[config.mk]
export PLATFORM = asap7
export DESIGN_NAME = trans_packer_flat
export DESIGN_NICKNAME = d
export VERILOG_FILES = /design/src/rtl/trans_packer_if.sv /design/src/rtl/trans_packer.sv /design/src/flat_wrapper.sv
export SDC_FILE = /design/constraint.sdc
export NUM_CORES = 1
export LEC_CHECK = 0
export BUFFER_PORTS_ARGS = -buffer_cell BUFx3_ASAP7_75t_R
export CELL_PAD_IN_SITES_DETAIL_PLACEMENT = 1
export CELL_PAD_IN_SITES_GLOBAL_PLACEMENT = 1
export CORE_MARGIN = 1
export CORE_UTILIZATION = 47
export CORNER = WC
export DETAILED_ROUTE_END_ITERATION = 6
export MAX_ROUTING_LAYER = M5
export PLACE_DENSITY = 0.85
export SLEW_MARGIN = 20
export SYNTH_ARGS = -nofsm -noshare
export SYNTH_HDL_FRONTEND = slang
export SYNTH_SLANG_ARGS = --single-unit
[constraint.sdc]
# times in ps, capacitances in fF
create_clock -name clk -period 770 [get_ports clk]
set_clock_uncertainty 5 [all_clocks]
set_input_delay 77 -clock clk [delete_from_list [all_inputs] [get_ports clk]]
set_output_delay 77 -clock clk [all_outputs]
set_load 2 [all_outputs]
[src/rtl/trans_packer_if.sv]
// Transaction handshake between trans_packer and trans_validator.
// The packer presents a 128-bit word with valid; the validator returns a one-cycle ack.
`timescale 1ns/1ps
interface trans_packer_if;
    logic [127:0] data_o;
    logic         valid_o;
    logic         ack_i;

    modport master (output data_o, output valid_o, input ack_i);
    modport slave  (input data_o, input valid_o, output ack_i);
endinterface

[src/rtl/trans_packer.sv]
// Assembles 16-byte big-endian frames from a byte stream into 128-bit words,
// queues them in a small FIFO and presents them on the validator handshake.
`timescale 1ns/1ps
module trans_packer #(
    parameter int DEPTH = 4,
    parameter int CNT_W = 16
) (
    input  logic                     clk,
    input  logic                     rst,
    input  logic [7:0]               in_data,
    input  logic                     in_valid,
    input  logic                     in_sof,
    trans_packer_if.master           txn,
    output logic [$clog2(DEPTH):0]   count_o,
    output logic [CNT_W-1:0]         drop_cnt_o,
    output logic                     frame_err_o,
    output logic                     ack_err_o
);

    localparam int PTR_W = $clog2(DEPTH);
    localparam int OCC_W = PTR_W + 1;
    localparam logic [OCC_W-1:0] FULL = OCC_W'(DEPTH);

    typedef enum logic { IDLE, COLLECT } state_t;

    state_t             state;
    logic [3:0]         idx;
    logic [119:0]       shift_reg;
    logic [127:0]       mem [DEPTH];
    logic [PTR_W-1:0]   rd_ptr;
    logic [PTR_W-1:0]   wr_ptr;
    logic [OCC_W-1:0]   count;

    logic               pop;
    logic               frame_done;
    logic               push;

    // A full FIFO still accepts a completing frame when the head leaves at the same edge.
    assign pop        = txn.ack_i & txn.valid_o;
    assign frame_done = in_valid & ~in_sof & (state == COLLECT) & (idx == 4'd15);
    assign push       = frame_done & ((count != FULL) | pop);

    assign txn.valid_o = (count != '0);
    assign txn.data_o  = txn.valid_o ? mem[rd_ptr] : '0;
    assign count_o     = count;

    // NOTE: the byte shifter and FIFO storage carry no reset; an empty count masks their contents.
    always_ff @(posedge clk) begin
        if (in_valid)
            shift_reg <= {shift_reg[111:0], in_data};
        if (push)
            mem[wr_ptr] <= {shift_reg, in_data};
    end

    always_ff @(posedge clk) begin
        if (rst) begin
            state       <= IDLE;
            idx         <= '0;
            rd_ptr      <= '0;
            wr_ptr      <= '0;
            count       <= '0;
            drop_cnt_o  <= '0;
            frame_err_o <= 1'b0;
            ack_err_o   <= 1'b0;
        end else begin
            if (in_valid) begin
                if (in_sof) begin
                    if (state == COLLECT)
                        frame_err_o <= 1'b1;
                    state <= COLLECT;
                    idx   <= 4'd1;
                end else if (state == IDLE) begin
                    frame_err_o <= 1'b1;
                end else if (idx == 4'd15) begin
                    state <= IDLE;
                    idx   <= '0;
                end else begin
                    idx <= idx + 4'd1;
                end
            end

            if (frame_done && !push && (drop_cnt_o != '1))
                drop_cnt_o <= drop_cnt_o + 1'b1;

            if (txn.ack_i && !txn.valid_o)
                ack_err_o <= 1'b1;

            // Power-of-two depth lets both pointers wrap by plain overflow.
            if (push)
                wr_ptr <= wr_ptr + 1'b1;
            if (pop)
                rd_ptr <= rd_ptr + 1'b1;

            case ({push, pop})
                2'b10:   count <= count + 1'b1;
                2'b01:   count <= count - 1'b1;
                default: count <= count;
            endcase
        end
    end

endmodule

[src/flat_wrapper.sv]
// flat-port wrapper written by rule: the top's interface ports become plain ports
module trans_packer_flat 
#(
    parameter int DEPTH = 4,
    parameter int CNT_W = 16
)
  (clk, rst, in_data, in_valid, in_sof, count_o, drop_cnt_o, frame_err_o, ack_err_o, txn_data_o, txn_valid_o, txn_ack_i);
  trans_packer_if txn_i ();
  input  logic clk;
  input  logic rst;
  input  logic [7:0] in_data;
  input  logic in_valid;
  input  logic in_sof;
  output logic [$clog2(DEPTH):0] count_o;
  output logic [CNT_W-1:0] drop_cnt_o;
  output logic frame_err_o;
  output logic ack_err_o;
  output wire logic [$bits(txn_i.data_o)-1:0] txn_data_o;
  output wire logic [$bits(txn_i.valid_o)-1:0] txn_valid_o;
  input wire logic [$bits(txn_i.ack_i)-1:0] txn_ack_i;
  assign txn_data_o = txn_i.data_o;
  assign txn_valid_o = txn_i.valid_o;
  assign txn_i.ack_i = txn_ack_i;
  trans_packer #(.DEPTH(DEPTH), .CNT_W(CNT_W)) u_core (.clk(clk), .rst(rst), .in_data(in_data), .in_valid(in_valid), .in_sof(in_sof), .txn(txn_i), .count_o(count_o), .drop_cnt_o(drop_cnt_o), .frame_err_o(frame_err_o), .ack_err_o(ack_err_o));
endmodule
==> summary.md, run 1 <==
| Metric | Value |
|---|---|
| Top post-synthesis cells by count | 702 x NAND2x1, 664 x DFFHQNx1, 581 x OA21x2, 351 x INVx1, 264 x OA211x2 |
| Post-DRT Antenna Nets | 0 |
| PwrDens | 3470 nW/um^2 |
| Detailed-route via count | 27,200 |
| Worst-path maximum fanout | 71 |
| Area Overhead vs Synth | 6.08% |
| Worst Tran Pin Value | 238 ps |
| Largest cells by area after synthesis | DFFHQNx1 45%, NAND2x1 14%, OA21x2 14%, OA211x2 7.2%, AOI21x1 4.4% |
| Total track usage | 13.1% |
| Synth Flop Type | DFFHQNx1 |
| Total grt overflow | 0 |
| Worst setup EP type | output port |
| Minimum clock period | 717 ps |
| Syn nets | 3,324 |
| Crit path kind | flop to output port |
| Max frequency | 1390 MHz |
| Yosys cell types | 26 |
| Power, Total | 1.58 mW |
| Slew headroom | 25.6% |
| Final setup fails | 0 |
| Drt total wl | 8810 um |
| Starting DRT DRC Count | 605 |
| GPL Wtd Cong | 0.599 |
| Fin. max-slew vios | 0 |
| Lkg Pwr | 6460 nW |
| Die area | 1040 um^2 |
| Detailed placement HPWL | 5620 um |
| Data required time of the critical path | 688 ps |
| Final hold violations | 0 |
| Starting Density | 47.6% |
| Vias in the first global route | 26,000 |
| Sequential cell area fraction in the yosys report | 45.0% |
| Remaining DRCs | 0 |
| HP Class | primary input to flop |
| Final Cycle Share | 93.2% |
| # resized after CTS | 0 |
| Pin count of the biggest net entering global routing | 78 |
| Mapped cell area | 430 um^2 |
| Async set-reset flop share out of synthesis | 0% |
| Synthesis-stage register bit count | 664 |
| Share of the synthesized area in the top cell type | 45.0% |
| Drt wl/cell | 2.42 um |
| Worst-Skew Late Latency | 134 ps |
| Hold path startpoint | in_data[5] |
| Synth Instances | 3,311 |
| Synth Warn # | 1 |
| Die Span X | 32.3 um |
| Core Area | 905 um^2 |
| Syn_area_per_cell | 0.130 um^2 |
| Layout cell share with drive strength beyond 1 | 40.3% |
| Clock buffer depth | 3 |
| Arrival @ worst endpoint | 635 ps |
| RSZ-0062 raised after global routing | no |
| Diodes inserted | 0 |
| Final net count | 3,354 |
| Largest area contributor in the netlist | DFFHQNx1 |
| PortBufs | 162 |
| Setup TNS | 0 ps |
| Clk root buf | BUFx8 |
| Vias per cell | 7.45 |
| TritonRoute pass-1 iters | 4 |
| Most frequent cell after synthesis | NAND2x1 |
| First-pass GRT wire length | 13,700 um |
| VDD IR-drop max | 0.00174 V |
| CTS clock-pin slew for the worst setup and hold paths | 24 ps |
| Critical R2R Launch | u_core.count_o[0] |
| H-tree levels | 2 |
| Post-CTS Setup Bufs | 0 |
| Max reg flops | 512 |
| Sink Count | 664 |
| Status | complete, no violations |
| Max Cap Viol | 0 |
| Rows | 111 |
| I/O Pins | 163 |
| Num CTS Buffers | 38 |
| Die Ht | 32.3 um |
| CP Launch Type | flop |
| CTS tree | built |
[stage by stage]
step / util (%) / setup WS, ps / cell area (um^2) / hold WS, ps / cells
after floorplan: - / 277 / 430 / 74.0 / 3311
after global placement: 48.5 / 165 / 439 / 75.6 / 3552
after detailed placement: 48.5 / 160 / 439 / 76.5 / 3552
after CTS: 50.4 / 60.2 / 456 / 0.197 / 3642
after global routing: 50.5 / 23.7 / 456 / 0.192 / 3647
final: 50.5 / 52.7 / 456 / 11.4 / 3647
[critical path, cell delays in order (launching register included)]
cell	delay (ps)
DFFHQNx3	173
BUFx6f	104
NAND2x1	28
OA211x2	61
OA21x2	42
BUFx3	32
[cells in the final DEF (no fill, tap or decap), types with 3 or more instances in the layout]
cell | Yosys | layout
NAND2x1 | 702 | 702
DFFHQNx1 | 664 | 662
OA21x2 | 581 | 581
INVx1 | 351 | 349
OA211x2 | 264 | 264
AND2x2 | 180 | 180
BUFx3 | 56 | 172
AOI21x1 | 164 | 164
BUFx2 | 186 | 55
AO21x1 | 44 | 44
BUFx16f | 0 | 36
NOR2x1 | 27 | 27
BUFx6f | 3 | 22
OR4x1 | 14 | 14
AND3x1 | 12 | 12
OR3x1 | 12 | 12
BUFx5 | 0 | 11
OAI21x1 | 8 | 8
BUFx10 | 0 | 8
AND4x1 | 7 | 7
OR2x2 | 6 | 6
BUFx8 | 0 | 6
BUFx4f | 16 | 5
OR5x1 | 4 | 4
INVx3 | 0 | 3
[report_power, final]
part | switching (mW) | internal, mW
Combinational | 0.0375 | 0.0468
Clock | 0.274 | 0.322
Sequential | 0.0503 | 0.846
Total | 0.362 | 1.22
[path summary, 6_finish.rpt]
| kind | end | slack [ps] | depth (start not counted) |
|---|---|---|---|
| setup / recovery | txn_data_o[57] | 53 | 5 |
| hold / removal | u_core.mem[0][5] | 11 | 3 |
| setup reg to reg | u_core.mem[3][43] | 146 | 6 |
| hold reg to reg | u_core.mem[1][46] | 76 | 1 |
[final cells by class]
cell class              count  area [um^2]
clock inverters             4        0.321
well taps                 278         8.11
inverters                 351         15.4
clock buffers              64         15.4
flip-flops and latches    664          194
repair buffers            251         23.0
fillers                  5876          448
multi-input cells        2035          201
[cell families after synthesis]
group                  after synthesis  synth area share, %
buffers and inverters              612                 8.39
AO/OA/AOI/OAI                     1063                 26.6
flip-flops                         664                 45.0
AND/OR/NAND/NOR                    969                 19.9
XOR/XNOR                             3                0.112
[per-layer routing]
metal  GRT usage (%)  vias to the layer above  routed length, um
M6                 -                        0                  0
M3              21.4                      861               4400
M2              24.4                    15300               3750
M7                 -                        -                  0
M4              1.71                      151                527
M5              1.19                        0                140
M1                 -                    10800                  -
[repair_timing]
item | CTS | global route
setup endpoints to repair | 0 | 0
hold endpoints to repair | 49 | 3
hold buffers | 22 | 3
Note: power is estimated with default switching activity, not from simulation.
==> run 2: changes to the inputs <==
- CAP_MARGIN: unset -> 15
- CORE_UTILIZATION: 47 -> 30
- PLACE_DENSITY: 0.85 -> 0.62
==> run 2 against run 1 <==
Effect of this change:
- worst setup slack got worse by 5.3 ps
- sequential cell count unchanged
- fmax is 0.74% lower
- clock power rose by 5.9%
- register-to-register slack improved by 24 ps
- cell count increased by 2.6%
- critical path depth down 1
- sequential share of layout area is 0.49 points lower
- total power up 2.2%
- sequential power barely moved
- critical endpoint is now txn_data_o[73]
- highest routed layer unchanged
==> summary.md, run 2 (synthesis results as in run 1) <==
| Metric | Value |
|---|---|
| Crit path kind | flop to output port |
| PortBufs | 162 |
| Rows | 139 |
| Detailed-route via count | 27,100 |
| Remaining DRCs | 0 |
| Vias per cell | 7.24 |
| DR WL M3 | 4470 um |
| Final setup fails | 0 |
| GPL Wtd Cong | 0.566 |
| CTS clock-pin slew for the worst setup and hold paths | 22 ps |
| Highest routed layer | M5 |
| Detailed placement HPWL | 6220 um |
| Diodes inserted | 0 |
| Worst slack at placement | 172 ps |
| Fin. max-slew vios | 0 |
| Slew headroom | 28.3% |
| Worst-Skew Late Latency | 144 ps |
| Worst hold slack | 15.4 ps |
| Max reg flops | 512 |
| Total grt overflow | 0 |
| Arrival @ worst endpoint | 641 ps |
| Commonest cells after routing, fill and taps aside | 702 x NAND2x1, 662 x DFFHQNx1, 581 x OA21x2 |
| Setup ws final | 47.4 ps |
| Drt wl/cell | 2.59 um |
| Status | complete, no violations |
| VDD IR-drop max | 0.00201 V |
| Starting Density | 30.3% |
| Die Span X | 39.9 um |
| Minimum clock period | 723 ps |
| Starting DRT DRC Count | 537 |
| Final core occ | 32.6% |
| Die Ht | 39.9 um |
| Drt total wl | 9680 um |
| M4 routed WL | 430 um |
| TritonRoute pass-1 iters | 4 |
| Vias in the first global route | 25,400 |
| Post-DRT Antenna Nets | 0 |
| Wl on M2 | 4620 um |
| Clk root buf | BUFx8 |
| Most common cell after layout, fill and taps aside | NAND2x1 |
| Layout cell share with drive strength beyond 1 | 40.8% |
| Worst Tran Pin Value | 230 ps |
| Max frequency | 1380 MHz |
| Worst-path maximum fanout | 63 |
| Total track usage | 9.44% |
| Post-CTS Setup Bufs | 0 |
| I/O Pins | 163 |
| Final net count | 3,380 |
| Worst setup EP type | output port |
| Data required time of the critical path | 688 ps |
| Final hold violations | 0 |
| CP Launch Type | flop |
| Num CTS Buffers | 41 |
| Clock buffer depth | 3 |
| Die area | 1590 um^2 |
| Pin count of the biggest net entering global routing | 64 |
| H-tree levels | 2 |
| Max Cap Viol | 0 |
| Lkg Pwr | 6540 nW |
| Final Cycle Share | 93.8% |
| HP Class | primary input to flop |
| RSZ-0062 raised after global routing | no |
| CTS tree | built |
| Core Area | 1420 um^2 |
| PwrDens | 3500 nW/um^2 |
| Sink Count | 664 |
| Power, Total | 1.62 mW |
| Setup TNS | 0 ps |
| First-pass GRT wire length | 14,600 um |
| Area Overhead vs Synth | 7.32% |
## run 2: changes by cell type in the layout (fill, tap and decap cells not counted), moves of 5 or more
cell / previous run / this run
BUFx4f: 5 / 12
BUFx2: 55 / 74
BUFx16f: 36 / 41
BUFx6f: 22 / 13
## run 2: through the flow
| step | area, um^2 | instances |
|---|---|---|
| 2_1_floorplan | 430 | 3311 |
| 3_3_place_gp | 442 | 3642 |
| 3_5_place_dp | 442 | 3646 |
| 4_1_cts | 461 | 3740 |
| 5_1_grt | 462 | 3743 |
| 6_report | 462 | 3743 |
## run 2: where the power goes
| group | switching (mW) | total [mW] | internal [mW] | leakage [nW] |
|---|---|---|---|---|
| sequential | 0.0498 | 0.898 | 0.847 | 1970 |
| combinational | 0.0372 | 0.0881 | 0.0467 | 4220 |
| clock | 0.289 | 0.632 | 0.343 | 352 |
| total | 0.376 | 1.62 | 1.24 | 6540 |
## run 2: per-layer routing
layer | track usage [%] | vias up
M1 | - | 10900
M2 | 18.8 | 15500
M3 | 14.2 | 612
M4 | 1.43 | 141
M5 | 0.939 | 0
M6 | - | 0
M7 | - | -
## run 2: worst paths after layout
path | slack [ps] | start | to | cells past startpoint
max | 47 | flop | txn_data_o[73] | 4
min | 15 | in_data[5] | u_core.mem[3][5] | 4
max reg2reg | 170 | u_core.count_o[0] | u_core.mem[0][89] | 6
min reg2reg | 75 | u_core.mem[1][88] | u_core.mem[1][88] | 1
## run 2: final cells by class
class	count	area [um^2]
fill	7643	957
multi-input combinational	2035	201
sequential	664	194
timing repair buffer	274	25.0
clock buffer	64	16.1
inverter	351	15.5
tap	348	10.1
clock inverter	7	0.831
## run 2: what timing repair did
item / 4_1_cts / 5_1_grt
hold buffers: 23 / 0
endpoints found under the setup margin: 0 / 12
hold endpoints to repair: 51 / 0
resized for setup: 0 / 1
## run 2: critical path, stage by stage, from the launching register on
cell and delay (ps):
DFFHQNx3 160, BUFx5 91, OA211x2 114, OA21x2 45, BUFx3 33
